--- src/rtl/count_capture_fifo_pkg.sv ---
// Shared definitions for the count capture FIFO slice.
// Holds the default data width (shared with the up-counter), the legal DEPTH
// range, and helpers for the pointer width and the DEPTH legality check.
package count_capture_fifo_pkg;

    localparam int DEFAULT_WIDTH = 8;   // counter output width
    localparam int DEFAULT_DEPTH = 4;
    localparam int MIN_DEPTH     = 2;
    localparam int MAX_DEPTH     = 16;

    // Pointer width for a power-of-two DEPTH.
    function automatic int addr_w(input int depth);
        return $clog2(depth);
    endfunction

    // DEPTH must be a power of two inside [MIN_DEPTH, MAX_DEPTH] so that the
    // pointers can wrap by simple overflow.
    function automatic bit depth_legal(input int depth);
        return (depth >= MIN_DEPTH) && (depth <= MAX_DEPTH) &&
               ((depth & (depth - 1)) == 0);
    endfunction

endpackage

--- src/rtl/count_capture_fifo_if.sv ---
// Bus interface of the count capture FIFO.
// master : drives count_in, capture, rd_en, clr_ovf; observes FIFO status.
// slave  : the FIFO itself; returns rd_data/rd_valid, empty/full/level and
//          the sticky overflow flag.
interface count_capture_fifo_if
    import count_capture_fifo_pkg::*;
#(
    parameter int WIDTH = DEFAULT_WIDTH,
    parameter int DEPTH = DEFAULT_DEPTH
);
    localparam int LVL_W = addr_w(DEPTH) + 1;

    logic [WIDTH-1:0] count_in;
    logic             capture;
    logic             rd_en;
    logic             clr_ovf;
    logic [WIDTH-1:0] rd_data;
    logic             rd_valid;
    logic             empty;
    logic             full;
    logic [LVL_W-1:0] level;
    logic             overflow;

    modport master (
        output count_in, capture, rd_en, clr_ovf,
        input  rd_data, rd_valid, empty, full, level, overflow
    );

    modport slave (
        input  count_in, capture, rd_en, clr_ovf,
        output rd_data, rd_valid, empty, full, level, overflow
    );
endinterface

--- src/rtl/count_capture_fifo_capture_edge_det.sv ---
// Rising-edge detector for the capture strobe.
// Ports:
//   clk       - system clock
//   reset     - asynchronous active-high reset (clears the history register)
//   i_capture - capture strobe, synchronous to clk
//   o_cap_evt - single-cycle event on the first high cycle of i_capture
module capture_edge_det (
    input  logic clk,
    input  logic reset,
    input  logic i_capture,
    output logic o_cap_evt
);
    logic r_capture_q;

    always_ff @(posedge clk or posedge reset) begin
        if (reset) begin
            r_capture_q <= 1'b0;
        end else begin
            r_capture_q <= i_capture;
        end
    end

    // Held-high strobes produce only one event.
    assign o_cap_evt = i_capture & ~r_capture_q;
endmodule

--- src/rtl/count_capture_fifo.sv ---
// Count capture FIFO: snapshots the live counter value on a capture event and
// buffers the snapshots for a slower reader.
// Ports:
//   clk   - system clock, all state on its rising edge
//   reset - asynchronous active-high reset, discards all stored entries
//   bus   - slave side of count_capture_fifo_if (count_in, capture, rd_en,
//           clr_ovf in; rd_data, rd_valid, empty, full, level, overflow out)
module count_capture_fifo
    import count_capture_fifo_pkg::*;
#(
    parameter int WIDTH        = DEFAULT_WIDTH,
    parameter int DEPTH        = DEFAULT_DEPTH,
    parameter int CAPTURE_EDGE = 1
) (
    input  logic                  clk,
    input  logic                  reset,
    count_capture_fifo_if.slave   bus
);
    localparam int ADDR_W = addr_w(DEPTH);
    localparam int LVL_W  = ADDR_W + 1;
    localparam logic [LVL_W-1:0] FULL_LEVEL = LVL_W'(DEPTH);

    if (!depth_legal(DEPTH)) begin : g_bad_depth
        $error("count_capture_fifo: DEPTH must be a power of two in 2..16");
    end

    logic [WIDTH-1:0]  r_mem [DEPTH];
    logic [ADDR_W-1:0] r_wr_ptr;
    logic [ADDR_W-1:0] r_rd_ptr;
    logic [LVL_W-1:0]  r_level;
    logic [WIDTH-1:0]  r_rd_data;
    logic              r_rd_valid;
    logic              r_overflow;

    logic w_cap_evt;
    logic w_empty;
    logic w_full;
    logic w_rd_ok;
    logic w_wr_ok;
    logic w_drop;

    if (CAPTURE_EDGE != 0) begin : g_edge
        capture_edge_det u_edge_det (
            .clk       (clk),
            .reset     (reset),
            .i_capture (bus.capture),
            .o_cap_evt (w_cap_evt)
        );
    end else begin : g_level
        assign w_cap_evt = bus.capture;
    end

    assign w_empty = (r_level == '0);
    assign w_full  = (r_level == FULL_LEVEL);

    // A read on empty is ignored, so a capture into an empty FIFO is never
    // bypassed to the read side. A capture into a full FIFO succeeds only if
    // a real read frees the slot in the same cycle.
    assign w_rd_ok = bus.rd_en && !w_empty;
    assign w_wr_ok = w_cap_evt && (!w_full || w_rd_ok);
    assign w_drop  = w_cap_evt && !w_wr_ok;

    // Storage has no reset; level gating guarantees that unwritten entries
    // are never popped.
    always_ff @(posedge clk) begin
        if (w_wr_ok) begin
            r_mem[r_wr_ptr] <= bus.count_in;
        end
    end

    always_ff @(posedge clk or posedge reset) begin
        if (reset) begin
            r_wr_ptr   <= '0;
            r_rd_ptr   <= '0;
            r_level    <= '0;
            r_rd_data  <= '0;
            r_rd_valid <= 1'b0;
            r_overflow <= 1'b0;
        end else begin
            r_rd_valid <= w_rd_ok;
            if (w_rd_ok) begin
                // When full with a simultaneous write, wr_ptr == rd_ptr; the
                // nonblocking read still returns the old (oldest) entry.
                r_rd_data <= r_mem[r_rd_ptr];
                r_rd_ptr  <= r_rd_ptr + ADDR_W'(1);
            end
            if (w_wr_ok) begin
                r_wr_ptr <= r_wr_ptr + ADDR_W'(1);
            end
            case ({w_wr_ok, w_rd_ok})
                2'b10:   r_level <= r_level + LVL_W'(1);
                2'b01:   r_level <= r_level - LVL_W'(1);
                default: r_level <= r_level;
            endcase
            // A fresh drop outranks a clear in the same cycle.
            if (w_drop) begin
                r_overflow <= 1'b1;
            end else if (bus.clr_ovf) begin
                r_overflow <= 1'b0;
            end
        end
    end

    assign bus.rd_data  = r_rd_data;
    assign bus.rd_valid = r_rd_valid;
    assign bus.empty    = w_empty;
    assign bus.full     = w_full;
    assign bus.level    = r_level;
    assign bus.overflow = r_overflow;
endmodule

--- src/flat_wrapper.sv ---
// flat-port wrapper written by rule: the top's interface ports become plain ports
module count_capture_fifo_flat import count_capture_fifo_pkg::*;
#(
    parameter int WIDTH        = DEFAULT_WIDTH,
    parameter int DEPTH        = DEFAULT_DEPTH,
    parameter int CAPTURE_EDGE = 1
)
  (clk, reset, bus_count_in, bus_capture, bus_rd_en, bus_clr_ovf, bus_rd_data, bus_rd_valid, bus_empty, bus_full, bus_level, bus_overflow);
  count_capture_fifo_if #(.WIDTH(WIDTH), .DEPTH(DEPTH)) bus_i ();
  input  logic clk;
  input  logic reset;
  input wire logic [$bits(bus_i.count_in)-1:0] bus_count_in;
  input wire logic [$bits(bus_i.capture)-1:0] bus_capture;
  input wire logic [$bits(bus_i.rd_en)-1:0] bus_rd_en;
  input wire logic [$bits(bus_i.clr_ovf)-1:0] bus_clr_ovf;
  output wire logic [$bits(bus_i.rd_data)-1:0] bus_rd_data;
  output wire logic [$bits(bus_i.rd_valid)-1:0] bus_rd_valid;
  output wire logic [$bits(bus_i.empty)-1:0] bus_empty;
  output wire logic [$bits(bus_i.full)-1:0] bus_full;
  output wire logic [$bits(bus_i.level)-1:0] bus_level;
  output wire logic [$bits(bus_i.overflow)-1:0] bus_overflow;
  assign bus_i.count_in = bus_count_in;
  assign bus_i.capture = bus_capture;
  assign bus_i.rd_en = bus_rd_en;
  assign bus_i.clr_ovf = bus_clr_ovf;
  assign bus_rd_data = bus_i.rd_data;
  assign bus_rd_valid = bus_i.rd_valid;
  assign bus_empty = bus_i.empty;
  assign bus_full = bus_i.full;
  assign bus_level = bus_i.level;
  assign bus_overflow = bus_i.overflow;
  count_capture_fifo #(.WIDTH(WIDTH), .DEPTH(DEPTH), .CAPTURE_EDGE(CAPTURE_EDGE)) u_core (.clk(clk), .reset(reset), .bus(bus_i));
endmodule
--- config.mk ---
export PLATFORM = ihp-sg13g2
export DESIGN_NAME = count_capture_fifo_flat
export DESIGN_NICKNAME = d
export VERILOG_FILES = /design/src/rtl/count_capture_fifo_pkg.sv /design/src/rtl/count_capture_fifo_if.sv /design/src/rtl/count_capture_fifo_capture_edge_det.sv /design/src/rtl/count_capture_fifo.sv /design/src/flat_wrapper.sv
export SDC_FILE = /design/constraint.sdc
export NUM_CORES = 1
export LEC_CHECK = 0
export ABC_AREA = 1
export BUFFER_PORTS_ARGS = -buffer_cell sg13g2_buf_2
export CAP_MARGIN = 20
export CORE_MARGIN = 20
export CORE_UTILIZATION = 52
export CTS_CLUSTER_SIZE = 5
export DETAILED_ROUTE_END_ITERATION = 6
export MAX_ROUTING_LAYER = Metal4
export PLACE_DENSITY = 0.88
export SLEW_MARGIN = 15
export SYNTH_ARGS = -nofsm -noshare
export SYNTH_HDL_FRONTEND = slang
export SYNTH_HIERARCHICAL = 1
export SYNTH_SLANG_ARGS = --single-unit
export TNS_END_PERCENT = 20
--- constraint.sdc ---
create_clock -name clk -period 0.92 [get_ports clk]
set_clock_uncertainty 0.1 [all_clocks]
set_input_delay 0.184 -clock clk [delete_from_list [all_inputs] [get_ports clk]]
set_output_delay 0.184 -clock clk [all_outputs]
set_load 0.05 [all_outputs]
--- ihp-sg13g2_excerpts/config.mk ---
# From ihp-sg13g2/config.mk (excerpt)
# A value set with ?= is a default, which the design's own settings replace.
export DONT_USE_CELLS += \
sg13g2_lgcp_1 \
sg13g2_sighold \
sg13g2_slgcp_1 \
sg13g2_dfrbp_2
export MIN_ROUTING_LAYER    ?= Metal2
export MAX_ROUTING_LAYER    ?= Metal5
--- ihp-sg13g2_excerpts/tech.lef ---
# From ihp-sg13g2/lef/sg13g2_tech.lef (excerpt)
LAYER Metal1
  TYPE ROUTING ;
  DIRECTION HORIZONTAL ;
  PITCH 0.42 ;
  WIDTH 0.16 ;
END Metal1
LAYER Metal2
  TYPE ROUTING ;
  DIRECTION VERTICAL ;
  PITCH 0.48 ;
  WIDTH 0.20 ;
END Metal2
LAYER Metal3
  TYPE ROUTING ;
  DIRECTION HORIZONTAL ;
  PITCH 0.42 ;
  WIDTH 0.20 ;
END Metal3
LAYER Metal4
  TYPE ROUTING ;
  DIRECTION VERTICAL ;
  PITCH 0.48 ;
  WIDTH 0.20 ;
END Metal4
LAYER Metal5
  TYPE ROUTING ;
  DIRECTION HORIZONTAL ;
  PITCH 0.42 ;
  WIDTH 0.20 ;
END Metal5
# From ihp-sg13g2/lef/sg13g2_stdcell.lef (excerpt)
SITE CoreSite
  CLASS CORE ;
  SIZE 0.48 BY 3.78 ;
END CoreSite
--- ihp-sg13g2_excerpts/setRC.tcl ---
# From ihp-sg13g2/setRC.tcl (excerpt)
# kohm/um and pF/um, for estimates until the routed wires are extracted.
set_layer_rc -layer Metal2 -resistance 2.53519E-03 -capacitance 1.69121E-04
set_layer_rc -layer Metal3 -resistance 1.54329E-03 -capacitance 1.82832E-04
set_layer_rc -layer Metal4 -resistance 6.31424E-04 -capacitance 1.66454E-04
set_layer_rc -layer Metal5 -resistance 6.84051E-04 -capacitance 8.57431E-05
set_wire_rc -signal -resistance 2.07259E-03 -capacitance 1.73072E-04
set_wire_rc -clock -resistance 2.48603E-03 -capacitance 1.44812E-04
--- ihp-sg13g2_excerpts/cells.lib ---
/* An excerpt, not the whole library; the values are those that the flow read. It holds, for a
   selection of cell families, the type with the most total area after synthesis (run 1). It also
   covers part of the worst setup path after synthesis (run 1). Some of that path's arcs have their
   delay table, with only the index points near the path's slews and loads. The other tables are
   samples, cut to their first index points. Other cells, attributes and tables are omitted. */
/* ihp-sg13g2/lib/sg13g2_stdcell_typ_1p20V_25C.lib */
library (sg13g2_stdcell_typ_1p20V_25C) {
  delay_model : table_lookup;
  capacitive_load_unit (1,pf);
  leakage_power_unit : "1pW";
  time_unit : "1ns";
  voltage_unit : "1V";
  nom_temperature : 25;
  nom_voltage : 1.2;
  operating_conditions (sg13g2_stdcell_typ_1p20V_25C) {
    process : 1;
    temperature : 25;
    voltage : 1.2;
  }
  power_lut_template (POWER_7x7ds1) {
    variable_1 : input_transition_time;
    variable_2 : total_output_net_capacitance;
  }
  lu_table_template (TIMING_DELAY_7x7ds1) {
    variable_1 : input_net_transition;
    variable_2 : total_output_net_capacitance;
  }
  power_lut_template (passive_POWER_7x1ds1) {
    variable_1 : input_transition_time;
  }
  cell (sg13g2_buf_8) {
    area : 23.5872;
    pin (X) {
      direction : "output";
      function : "A";
      max_capacitance : 2.4;
      timing () {
        related_pin : "A";
        timing_sense : positive_unate;
        timing_type : combinational;
        cell_fall (TIMING_DELAY_7x7ds1) {
          index_1 ("0.0186, 0.0966, 0.174");
          index_2 ("0.001, 0.1872, 0.312");
          values ( \
            "0.0630408, 0.128584, 0.164302", \
            "0.100198, 0.166951, 0.202729", \
            "0.124937, 0.193854, 0.229647" \
          );
        }
      }
    }
    pin (A) {
      direction : "input";
      capacitance : 0.00856578;
    }
  }
  cell (sg13g2_dfrbpq_1) {
    area : 48.9888;
    cell_leakage_power : 510.516;
    pin (Q) {
      direction : "output";
      function : "IQ";
      max_capacitance : 0.3;
      timing () {
        related_pin : "CLK";
        timing_sense : non_unate;
        timing_type : rising_edge;
        cell_rise (TIMING_DELAY_7x7ds1) {
          index_1 ("0.0186, 0.0966, 0.174");
          index_2 ("0.0648, 0.108, 0.18");
          values ( \
            "0.336742, 0.456284, 0.655461", \
            "0.374646, 0.494267, 0.693571", \
            "0.400172, 0.519756, 0.718981" \
          );
        }
      }
    }
    pin (CLK) {
      direction : "input";
      capacitance : 0.00276968;
      internal_power () {
        rise_power (passive_POWER_7x1ds1) {
          index_1 ("0.0186, 0.0966");
          values ( \
            "0.0110468, 0.0106605" \
          );
        }
      }
    }
    pin (D) {
      direction : "input";
      capacitance : 0.00141962;
    }
    pin (RESET_B) {
      direction : "input";
      capacitance : 0.00508666;
    }
    ff (IQ,IQN) {
      clear : "RESET_B'";
      clocked_on : "CLK";
      next_state : "D";
    }
  }
  cell (sg13g2_nand2_1) {
    area : 7.2576;
    cell_leakage_power : 81.2456;
    pin (Y) {
      direction : "output";
      function : "!(A*B)";
      max_capacitance : 0.3;
    }
    pin (A) {
      direction : "input";
      capacitance : 0.00288593;
    }
    pin (B) {
      direction : "input";
      capacitance : 0.00297812;
    }
  }
  cell (sg13g2_nand3_1) {
    area : 9.072;
    pin (Y) {
      direction : "output";
      function : "!(A*B*C)";
      max_capacitance : 0.3;
      timing () {
        related_pin : "A";
        timing_sense : negative_unate;
        timing_type : combinational;
        cell_rise (TIMING_DELAY_7x7ds1) {
          index_1 ("0.0186, 0.0966, 0.174");
          index_2 ("0.001, 0.0234");
          values ( \
            "0.0256186, 0.0893872", \
            "0.0492942, 0.132368", \
            "0.0610425, 0.166523" \
          );
        }
      }
    }
    pin (A) {
      direction : "input";
      capacitance : 0.00287977;
    }
    pin (B) {
      direction : "input";
      capacitance : 0.00300949;
    }
    pin (C) {
      direction : "input";
      capacitance : 0.00297917;
    }
  }
  cell (sg13g2_nor2_2) {
    area : 10.8864;
    pin (Y) {
      direction : "output";
      function : "!(A+B)";
      max_capacitance : 0.3;
      timing () {
        related_pin : "A";
        timing_sense : negative_unate;
        timing_type : combinational;
        cell_fall (TIMING_DELAY_7x7ds1) {
          index_1 ("0.174, 0.3294");
          index_2 ("0.001, 0.0234, 0.039");
          values ( \
            "0.0630889, 0.119788, 0.147083", \
            "0.0821447, 0.160538, 0.196736" \
          );
        }
      }
    }
    pin (A) {
      direction : "input";
      capacitance : 0.00580332;
    }
    pin (B) {
      direction : "input";
      capacitance : 0.00560432;
    }
  }
  cell (sg13g2_o21ai_1) {
    area : 9.072;
    cell_leakage_power : 126.64;
    pin (Y) {
      direction : "output";
      function : "!((A1+A2)*B1)";
      max_capacitance : 0.3;
      internal_power () {
        related_pin : "B1";
        rise_power (POWER_7x7ds1) {
          index_1 ("0.0186, 0.0966");
          index_2 ("0.001, 0.0234");
          values ( \
            "0.00172614, 0.00224959", \
            "0.00156982, 0.00200902" \
          );
        }
      }
    }
    pin (A1) {
      direction : "input";
      capacitance : 0.00337155;
    }
    pin (A2) {
      direction : "input";
      capacitance : 0.0033406;
    }
    pin (B1) {
      direction : "input";
      capacitance : 0.00320963;
    }
  }
}
# == Word-level counts from Yosys, hierarchy flattened ==
# Memory sizes are Yosys's and may differ from the RTL's. A register that Yosys moved wholly into a read port is not among the register bits.
# Index checks and enable logic that the tools add are counted.
# word_totals
mem_count,1
out_inout_bits,15
inputBits,13
rom_bits,0
latchBits,0
mem_bits_rw,32
regBits,10
wordCells,31
# mem_list
memory,depth,width,read_ports,rd_ports_with_merged_regs,wr,line_no,rtl
u_core.r_mem,4,8,1,1,1,count_capture_fifo.sv:27,logic [WIDTH-1:0] r_mem [DEPTH];
# op_classes
n_lt_le_gt_ge,0
n_eq_ne,3
muxes,5
shift,0
mul,0
add_sub_neg,4
n_reduce_logical,10
div_mod_pow,0
bitwise_logic,2
# op_table
op,n
$pmux 3 s2,1
$add 2x1->2 const B,2
$mux 1,4
$reduce_bool 2->1,2
$add 3x1->3 const B,1
$eq 3x3->1 const B,1
$logic_and 1x1->1,3
$logic_not 1->1,3
$logic_not 3->1,1
$sub 3x1->3 const B,1
$eq 2x1->1 const B,1
$eq 2x2->1 const B,1
$and 1x1->1,1
$logic_or 1x1->1,1
$not 1->1,1

# == Depth between registers and ports, before layout ==
# Gate-level depths: netlist (run 1).
# depth
ltp_word,8
ltp_mapped,9
mapped_depth_nobuf,8

# == By module ==
# Netlist (run 1), hierarchy kept.
# modules_own_cells
mod,seq_area_each_um2,area_per_inst_um2,instances,cells_each
count_capture_fifo,2400.5,4102.4,1,232
capture_edge_det,49.0,72.6,1,4

# == Worst setup path before layout (run 1) ==
# OpenSTA, ideal clock, no wires.
# synth_path
path_kind,reg-to-reg
from,register u_core.r_level[0] (netlist: u_core/bus.level[0])
to,memory u_core/r_mem[1][0] (netlist name)
setup_ns,0.126
path_slack_ns,-0.309
required_ns,0.694
stages_incl_launch_ff,8
arrival_time_ns,1.002
path_cell_list,dfrbpq_1 -> nor2_2 -> nand3_1 -> nand2_2 -> nor2_2 -> nand2_2 -> buf_8 -> o21ai_1
# synth_via
elab_chain_len,7
elab_cells_between_ends,9
# synth_lines
element,line_no,rtl
start: declaration,count_capture_fifo.sv:30,logic [LVL_W-1:0] r_level;
start signal: assignment,count_capture_fifo.sv:91,2'b10: r_level <= r_level + LVL_W'(1);
start signal: assignment,count_capture_fifo.sv:92,2'b01: r_level <= r_level - LVL_W'(1);
start signal: assignment,count_capture_fifo.sv:93,default: r_level <= r_level;
$logic_not 3->1,count_capture_fifo.sv:53,assign w_empty = (r_level == '0);
$logic_not 1->1,count_capture_fifo.sv:59,assign w_rd_ok = bus.rd_en && !w_empty;
$logic_and 1x1->1,count_capture_fifo.sv:59,
$logic_or 1x1->1 (*),count_capture_fifo.sv:60,assign w_wr_ok = w_cap_evt && (!w_full || w_rd_ok);
$logic_and 1x1->1 (*),count_capture_fifo.sv:60,
$mux 1 (*),count_capture_fifo.sv:66,if (w_wr_ok) begin
$mux 1 (implied by the code) (*),count_capture_fifo.sv:67,r_mem[r_wr_ptr] <= bus.count_in;
end: declaration,count_capture_fifo.sv:27,
# Every way passes the cells marked *; elsewhere a longest branch is shown, timed or not.

# == Final worst setup path (run 1) ==
# layout_path
from,register u_core.r_level[0] (netlist: u_core/bus.level[0])
to,memory u_core/r_mem[0][3] (netlist name)
# The elaborated chain is that of the path after synthesis.

# == Use of the excerpt's cells after synthesis (run 1) ==
# synth_cells_by_type
cell,n,total_area_um2
dfrbpq_1,50,2449.4
o21ai_1,57,517.1
nand2_1,34,246.8
buf_8,6,141.5
nand3_1,5,45.4
nor2_2,3,32.7
other types (15),81,742.1
total,236,4174.9

# == Worst setup path after synthesis (run 1), arc by arc ==
# OpenSTA, ideal clock, no wires.
# synth_path_start
path_kind,reg-to-reg
launch_clock_arrival_ns,0.0000
# synth_path_arcs
cell,arc,edge_in_out,input_slew_ns,fanout,output_load_pF,cell_delay_ns
dfrbpq_1,CLK to Q,rise to rise,0.0000,5,0.0675,0.3351
nor2_2,A to Y,rise to fall,0.2797,4,0.0116,0.1099
nand3_1,A to Y,fall to rise,0.0758,3,0.0123,0.0824
nand2_2,A to Y,rise to fall,0.0995,3,0.0161,0.0894
nor2_2,B to Y,fall to rise,0.0715,3,0.0165,0.0984
nand2_2,A to Y,rise to fall,0.0917,7,0.0255,0.1115
buf_8,A to X,fall to fall,0.0951,10,0.0309,0.1102
o21ai_1,A2 to Y,fall to rise,0.0295,1,0.0014,0.0655
# synth_capture
arrival_time_ns,1.0023
required_ns,0.6935
path_slack_ns,-0.3088

==> flow_summary.yaml, run 1 <==
die:
  ios: 28
  start_util_pct: 56.2
  coreArea_sq_um: 7420
  die_w_um: 130
  tap_cells: 0
  die_area_sq_um: 16800
  die_y_um: 130
  rows: 22
logic_synthesis:
  yosys_most_used_dff: "dfrbpq_1"
  synth.area.top_cells: "dfrbpq_1, o21ai_1, nand2_1, mux2_1, buf_8"
  yosysSeqAreaShare_pct: 58.7
  synth_top_cell_by_area: "dfrbpq_1"
  synth_warnings: 5
  syn-cell-area_sq_um: 4170
  yosys_register_bits: 50
  ys_types: 21
  avgSynthCellArea_sq_um: 17.7
  postSynthCellCount: 236
  synthDominantCellAreaShare_pct: 58.7
  synthTopCellsByCount: "o21ai_1, dfrbpq_1, nand2_1"
  yosys.cell_count.top_type: "o21ai_1"
route:
  num_vias: 1858
  route.metal3.wl_um: 2950
  drc_errors: 0
  wl_um: 7670
  firstDrtPassIters: 4
  wl_metal2_um: 4450
  wl_metal4_um: 272
  wl_per_cell_um: 22.4
  drtAntennaViolNets: 0
  viasPerCell: 5.42
  drtIter0Drc: 92
  highest_layer: "Metal4"
placed_design:
  post-place-ws_ns: -0.155
  place_hpwl_um: 5340
  gp_congestion: 0.605
  io_buffers: 27
clocking:
  numCtsBuffers: 9
  htreeDepth: 3
  cts_tree: "built"
  clock-sinks: 50
  ctsLongestPathBuffers: 2
  clock_latency_ns: 0.23
  root_buffer: "buf_4"
  clk_pin_slew_worst_paths_ns: 0.05
sta:
  slew_headroom_pct: 93.4
  drv_slew: 0
  rsz0062_at_grt: "yes"
  finalHoldViolCount: 0
  drv_fanout: 0
  max_freq_ghz: 0.930
  finalSetupViolCount: 50
  fin_crit_sh_pct: 117
  finalSetupTns_ns: -5.04
  tightest_slew_ns: 0.165
  fin_ws_ns: -0.155
  fin_crit_ns: 1.07
power_and_ir_drop:
  cellLeakagePower_nw: 174
  power.total_mw: 8.56
  ir_worst_vdd_mv: 14.1
  p_per_area_nw_per_um2: 1610
finish:
  layout.nets: 352
  syn2layout_area_growth_pct: 27.8
  antenna_cells: 0
  multi_input_area_sq_um: 1470
  seq_area_sq_um: 2450
  layout-drive-gt1-share_pct: 32.1
  num-fill-cells: 312
worst_setup_path:
  cp-start-kind: "flip-flop"
  cp.required_ns: 0.92
  arrival_ns: 1.08
  rrSetupSlack_ns: -0.15
  path_max_fanout: 8
  cp-end-kind: "flip-flop"
  critPathKind: "flip-flop to flip-flop"
outcome:
  status: "finished with violations"
  violations: "negative setup slack"
global_routing:
  antenna_found_initial: 0
  grt_pass1_wl_um: 11700
  grt_use_total_pct: 8.66
  grt-ovfl-total: 0
  grt_pass1_vias: 1824
  grt_max_degree: 9
min_path:
  hp-class: "input port to flip-flop"
flow_run:
  drv_cap: 0
placed cells by master (no fill, tap or decap), types with 9 or more instances in the layout:
| cell type | n |
|---|---|
| o21ai_1 | 57 |
| dfrbpq_1 | 47 |
| buf_2 | 37 |
| tiehi | 32 |
| inv_1 | 30 |
| nand2_2 | 30 |
| buf_1 | 15 |
| buf_4 | 14 |
| buf_8 | 13 |
| nand2_1 | 12 |
| nor2_1 | 9 |
final cells by class:
cell class,instances,area share [%]
clock buffer,9,2.45
clock inverter,6,0.612
inverter,30,3.33
multi-input combinational,145,27.5
sequential,50,46.0
tie,32,4.35
timing repair buffer,71,15.7
where the power goes:
group	internal (mW)	total, mW	switching, mW
logic	1.31	3.00	1.69
registers	4.30	4.70	0.405
clock network	0.380	0.862	0.482
worst max-delay path, stage by stage, from the launching register on:
cell,delay [ns]
dfrbpq_2,0.19
nor2_2,0.09
nand3_1,0.12
nand2_2,0.08
inv_2,0.04
nand3_1,0.07
buf_4,0.15
nand2_2,0.05
o21ai_1,0.05
path summary, 6_finish.rpt:
path | cells after the start | start | end
min | 3 | bus_clr_ovf | u_core/bus.overflow
min in group asynchronous | 2 | reset | u_core/g_edge.u_edge_det/r_capture_q
max in group asynchronous | 3 | reset | u_core/r_rd_ptr[0]
max reg2reg | 8 | u_core/bus.level[0] | u_core/r_mem[0][3]
max | 8 | u_core/bus.level[0] | u_core/r_mem[0][3]
min reg2reg | 1 | u_core/r_wr_ptr[0] | u_core/r_wr_ptr[0]
stage by stage:
step	cell area [sq um]	utilization [%]	hold slack, ns	instances
final	5330	71.8	0.0449	343
after global routing	5330	71.8	0.0343	343
after CTS	5240	70.6	0.0415	339
after detailed placement	4860	65.4	0.177	320
after global placement	4860	65.4	0.175	320
after floorplan	4410	-	0.116	267
sequential cells by signal, summed over array words and instances, names as in the netlist:
| signal | cells |
|---|---|
| u_core/r_mem | 32 |
| u_core/g_edge.u_edge_det/r_capture_q | 1 |
| u_core/bus.level | 3 |
| u_core/r_wr_ptr | 2 |
| u_core/r_rd_ptr | 2 |
| u_core/bus.rd_data | 8 |
| u_core/bus.rd_valid | 1 |
| u_core/bus.overflow | 1 |
metal layers:
metal   track usage, %  vias up
Metal5               -        -
Metal4           0.414        0
Metal3            8.76       53
Metal2            16.8      823
Metal1               -      982
cells by family after synthesis:
logic type,count (synthesis),synth area share [%]
AO/OA/AOI/OAI,66,14.3
AND/OR/NAND/NOR,64,12.5
flip-flops,50,58.7
buffers and inverters,40,8.43
multiplexers,8,3.48
XOR/XNOR,7,2.43
other,1,0.174
repair_timing:
action                                 CTS  global route
hold buffers                             1             0
gates cloned                             0             0
endpoints found under the hold margin    1             0
setup endpoints to repair               49            53
pin swaps                                4             4
resized for setup                       39            15
setup buffers                            3             4
(Power assumes the default switching activity.)
==> run 2: changes to the inputs <==
ABC_AREA = 0   (was 1)
CORE_UTILIZATION = 51   (was 52)
CTS_CLUSTER_SIZE = default   (was 5)
PLACE_DENSITY = 0.86   (was 0.88)
SETUP_SLACK_MARGIN = 0.3   (was default)
==> flow_summary.yaml, run 2 <==
power_and_ir_drop:
  ir_worst_vdd_mv: 13.9
  p_per_area_nw_per_um2: 1640
  cellLeakagePower_nw: 203
worst_setup_path:
  rrSetupSlack_ns: -0.11
  rr_startpoint: "u_core/g_edge.u_edge_det/r_capture_q"
  cp-end-kind: "output pin"
  path_max_fanout: 3
  cp-start-kind: "flip-flop"
  cp.required_ns: 0.64
  arrival_ns: 0.76
  r2r_cells: 6
  critPathKind: "flip-flop to output pin"
  critPathLaunch: "u_core/bus.level[0]"
  r2r-end: "u_core/bus.level[0]"
clocking:
  clock-sinks: 50
  clk_pin_slew_worst_paths_ns: 0.05
  ctsLongestPathBuffers: 2
  htreeDepth: 3
  numCtsBuffers: 9
  clock_latency_ns: 0.23
  cts_tree: "built"
  root_buffer: "buf_4"
sta:
  timing.hold.ws_ns: 0.0337
  finalSetupTns_ns: -3.84
  max_freq_ghz: 0.957
  rsz0062_at_grt: "yes"
  finalSetupViolCount: 40
  finalHoldViolCount: 0
  tightest_slew_ns: 0.164
  drv_slew: 0
  slew_headroom_pct: 93.5
  fin_crit_ns: 1.04
  fin_crit_sh_pct: 114
  fin_ws_ns: -0.125
  drv_fanout: 0
die:
  rows: 23
  die_y_um: 130
  ios: 28
  start_util_pct: 53.0
  coreArea_sq_um: 7760
  die_w_um: 130
  die_area_sq_um: 16900
  tap_cells: 0
logic_synthesis:
  synth_comb_area_leader: "multiplexers"
  synthTopCellsByCount: "dfrbpq_1, mux2_1, mux4_1"
  synth_mux_area_share_pct: 25.0
  syn-cell-area_sq_um: 4120
  synth_top_cell_by_area: "dfrbpq_1"
  yosys.cell_count.top_type: "dfrbpq_1"
  yosys_most_used_dff: "dfrbpq_1"
  synth-simple-area-share_pct: 6.79
  synth_warnings: 5
  synth_compound_area_share_pct: 1.63
  yosysSeqAreaShare_pct: 59.5
  synth_xor_area_share_pct: 1.76
  ys_types: 28
  postSynthCellCount: 152
  synthDominantCellAreaShare_pct: 59.5
  yosys_register_bits: 50
  avgSynthCellArea_sq_um: 27.1
  synth.area.top_cells: "dfrbpq_1, mux2_1, mux4_1, buf_8, buf_16"
min_path:
  hp-class: "input port to flip-flop"
  min_from: "bus_clr_ovf"
  hold_depth: 3
  holdPathEnd: "u_core/bus.overflow"
placed_design:
  post-place-ws_ns: -0.221
  place_area_sq_um: 4720
  gp_congestion: 0.608
  place_hpwl_um: 4500
  io_buffers: 27
route:
  drc_errors: 0
  wl_per_cell_um: 25.3
  wl_um: 6210
  firstDrtPassIters: 4
  viasPerCell: 5.51
  drtAntennaViolNets: 0
  drtIter0Drc: 54
  num_vias: 1356
global_routing:
  grt_pass1_vias: 1533
  grt_pass1_wl_um: 10000
  grt_use_total_pct: 7.56
  grt-ovfl-total: 0
  antenna_found_initial: 0
  grt_max_degree: 9
finish:
  design_area_sq_um: 5260
  layout.nets: 255
  syn2layout_area_growth_pct: 27.8
  final_cell_mix: "mux2_1, dfrbpq_1, tiehi"
  antenna_cells: 0
  layout-drive-gt1-share_pct: 30.5
  num-fill-cells: 337
  final_common_cell: "mux2_1"
  largest_register_ffs: 32
  regMostFlops: "u_core/r_mem"
  postLayoutCoreUtil_pct: 67.7
outcome:
  status: "finished with violations"
  violations: "negative setup slack"
flow_run:
  drv_cap: 0
[run 2: changes by cell type in the layout (fill, tap and decap cells not counted), moves of 12 or more]
| cell | delta |
|---|---|
| buf_2 | -18 |
| inv_1 | -20 |
| mux2_1 | +32 |
| nand2_1 | -12 |
| nand2_2 | -28 |
| o21ai_1 | -53 |
[run 2: where the power goes]
part	internal (mW)	total, mW	switching [mW]
clock network	0.380	0.848	0.468
logic	1.82	2.96	1.14
registers	4.38	4.80	0.419
[run 2: through the flow]
step,std cells,power [mW]
after floorplan,183,6.65
after global placement,226,7.18
after detailed placement,226,7.28
after CTS,245,8.65
after global routing,246,8.95
final,246,8.60
[run 2: kinds of logic after synthesis]
logic type / Yosys count
and+or+nand+nor: 27
buffers and inverters: 14
muxes: 48
xor gates and xnor gates: 5
AOI/OAI and AO/OA: 7
other: 1
DFF: 50
[run 2: worst max-delay path by stage]
stage / end
detailed placement: u_core/bus.level[2]
global placement: u_core/bus.level[2]
CTS: bus_full
finish: bus_full
global route: u_core/bus.level[0]
floorplan: u_core/bus.rd_data[0]
[run 2: repair_timing]
action,4_1_cts,5_1_grt
hold buffers,1,0
resized for setup,46,8
setup buffers,3,1
endpoints found under the hold margin,1,0
endpoints found under the setup margin,64,64
pin swaps,8,3
[run 2: layer usage]
metal   GRT usage (%)  vias to the layer above  wire (um)
Metal2           14.7                      597       3640
Metal1              -                      745          -
Metal4          0.166                        0         92
Metal3           7.78                       14       2480
Metal5              -                        -          0
[run 2: final cells by class]
class	instances	area [sq um]	share of cell area [%]
flip-flops and latches	50	2470	47.0
multi-input cells	87	1490	28.3
repair buffers	58	885	16.8
tie cells	32	232	4.42
clock buffers	9	131	2.48
clock inverters	6	32.7	0.621
inverters	4	21.8	0.414
[run 2: worst max-delay path: stages (launching register included)]
cell	delay, ns
dfrbpq_2	0.20
nor2_2	0.06
buf_1	0.07
and2_2	0.11
buf_8	0.09
==> run 3: changes to the inputs <==
PLACE_DENSITY = 0.84   (was 0.86)
SLEW_MARGIN = default   (was 15)
==> flow_summary.yaml, run 3 (same netlist as run 2, synthesis figures left out) <==
clocking:
  cts_tree: "built"
  clock-sinks: 50
  root_buffer: "buf_4"
  htreeDepth: 3
  ctsLongestPathBuffers: 2
  clock_latency_ns: 0.23
  numCtsBuffers: 9
  clk_pin_slew_worst_paths_ns: 0.05
power_and_ir_drop:
  pwr-share-comb_pct: 33.2
  pwr-share-seq_pct: 56.7
  p_int_mw: 6.40
  p_per_area_nw_per_um2: 1610
  p_sw_mw: 1.93
  switching_share_pct: 23.2
  clockPowerShare_pct: 10.0
  ir_worst_vdd_mv: 7.55
  cellLeakagePower_nw: 203
  power.total_mw: 8.33
sta:
  max_freq_ghz: 0.944
  fin_ws_ns: -0.139
  rsz0062_at_grt: "yes"
  drv_fanout: 0
  finalSetupTns_ns: -3.93
  fin_crit_ns: 1.06
  tightest_slew_ns: 0.185
  timing.hold.ws_ns: 0.0405
  fin_crit_sh_pct: 115
  slew_headroom_pct: 92.6
  finalSetupViolCount: 50
  drv_slew: 0
  finalHoldViolCount: 0
outcome:
  status: "finished with violations"
  violations: "negative setup slack"
global_routing:
  grt_pass1_wl_um: 9550
  grt_max_degree: 9
  grt-ovfl-total: 0
  grt_use_total_pct: 6.99
  antenna_found_initial: 0
  grt_pass1_vias: 1486
worst_setup_path:
  cp-end-kind: "output pin"
  arrival_ns: 0.78
  path_max_fanout: 2
  cp.required_ns: 0.64
  cp-start-kind: "flip-flop"
  critPathKind: "flip-flop to output pin"
die:
  start_util_pct: 53.0
  die_y_um: 130
  die_w_um: 130
  tap_cells: 0
  die_area_sq_um: 16900
  rows: 23
  ios: 28
  coreArea_sq_um: 7760
finish:
  final_cell_mix: "dfrbpq_1, mux2_1, tiehi"
  syn2layout_area_growth_pct: 26.1
  layout.nets: 256
  postLayoutCoreUtil_pct: 66.8
  layout-drive-gt1-share_pct: 27.5
  antenna_cells: 0
  regMostFlops: "u_core/r_mem"
  design_area_sq_um: 5190
  final_common_cell: "dfrbpq_1"
  largest_register_ffs: 32
route:
  firstDrtPassIters: 4
  drtIter0Drc: 54
  viasPerCell: 5.47
  wl_per_cell_um: 24.0
  num_vias: 1352
  wl_metal2_um: 3390
  route.metal3.wl_um: 2500
  drc_errors: 0
  drtAntennaViolNets: 0
  wl_um: 5920
  wl_metal4_um: 28
placed_design:
  io_buffers: 27
  gp_congestion: 0.610
  place_hpwl_um: 4360
  place_area_sq_um: 4770
flow_run:
  drv_cap: 0
min_path:
  hp-class: "input port to flip-flop"
## run 3: worst paths after layout
check | slack (ns) | end | cells after the start | startpoint
max | -0.14 | bus_empty | 4 | u_core/bus.level[1]
min | 0.04 | u_core/bus.overflow | 3 | bus_clr_ovf
max reg2reg | -0.13 | u_core/r_mem[0][0] | 6 | u_core/bus.level[1]
min reg2reg | 0.21 | u_core/r_wr_ptr[1] | 1 | u_core/r_wr_ptr[1]
max in group asynchronous | 0.40 | u_core/bus.rd_data[3] | 3 | reset
min in group asynchronous | 0.05 | u_core/g_edge.u_edge_det/r_capture_q | 2 | reset
## run 3: power by group through the flow
| stage | sequential (mW) | clock [mW] | combinational (mW) |
|---|---|---|---|
| floorplan | 5.00 | 0 | 1.66 |
| global placement | 4.74 | 0 | 2.46 |
| detailed placement | 4.77 | 0 | 2.51 |
| CTS | 4.74 | 0.866 | 2.77 |
| global route | 4.80 | 0.937 | 2.92 |
| finish | 4.73 | 0.835 | 2.77 |
## run 3: critical path, stage by stage, from the launching register on
cell and delay, ns:
dfrbpq_2 0.20, buf_2 0.08, nor3_2 0.09, buf_2 0.10
buf_8 0.08
## run 3: layout make-up
class                      count  area (sq um)
inverter                       4          21.8
sequential                    50          2450
multi-input combinational     87          1470
clock inverter                 6          32.7
clock buffer                   9           131
fill                         346          2570
tie                           32           232
timing repair buffer          59           846
## run 3: stage by stage
step	setup slack [ns]	std cells
2_1_floorplan	-0.316	183
3_3_place_gp	-0.179	227
3_5_place_dp	-0.233	227
4_1_cts	-0.147	246
5_1_grt	-0.202	247
6_report	-0.139	247
## run 3: timing repair
item,in CTS,in global routing
hold buffers,1,0
hold endpoints to repair,1,0
setup buffers,3,1
pin swaps,10,2
endpoints found under the setup margin,64,64
resized for setup,33,3
gates cloned,0,0
## run 3: per-layer routing
layer	vias to the layer above	GRT usage (%)	part of all wire (%)
Metal1	745	-	-
Metal2	595	13.0	57
Metal3	12	7.70	42
Metal4	0	0	0.47
Metal5	-	-	0
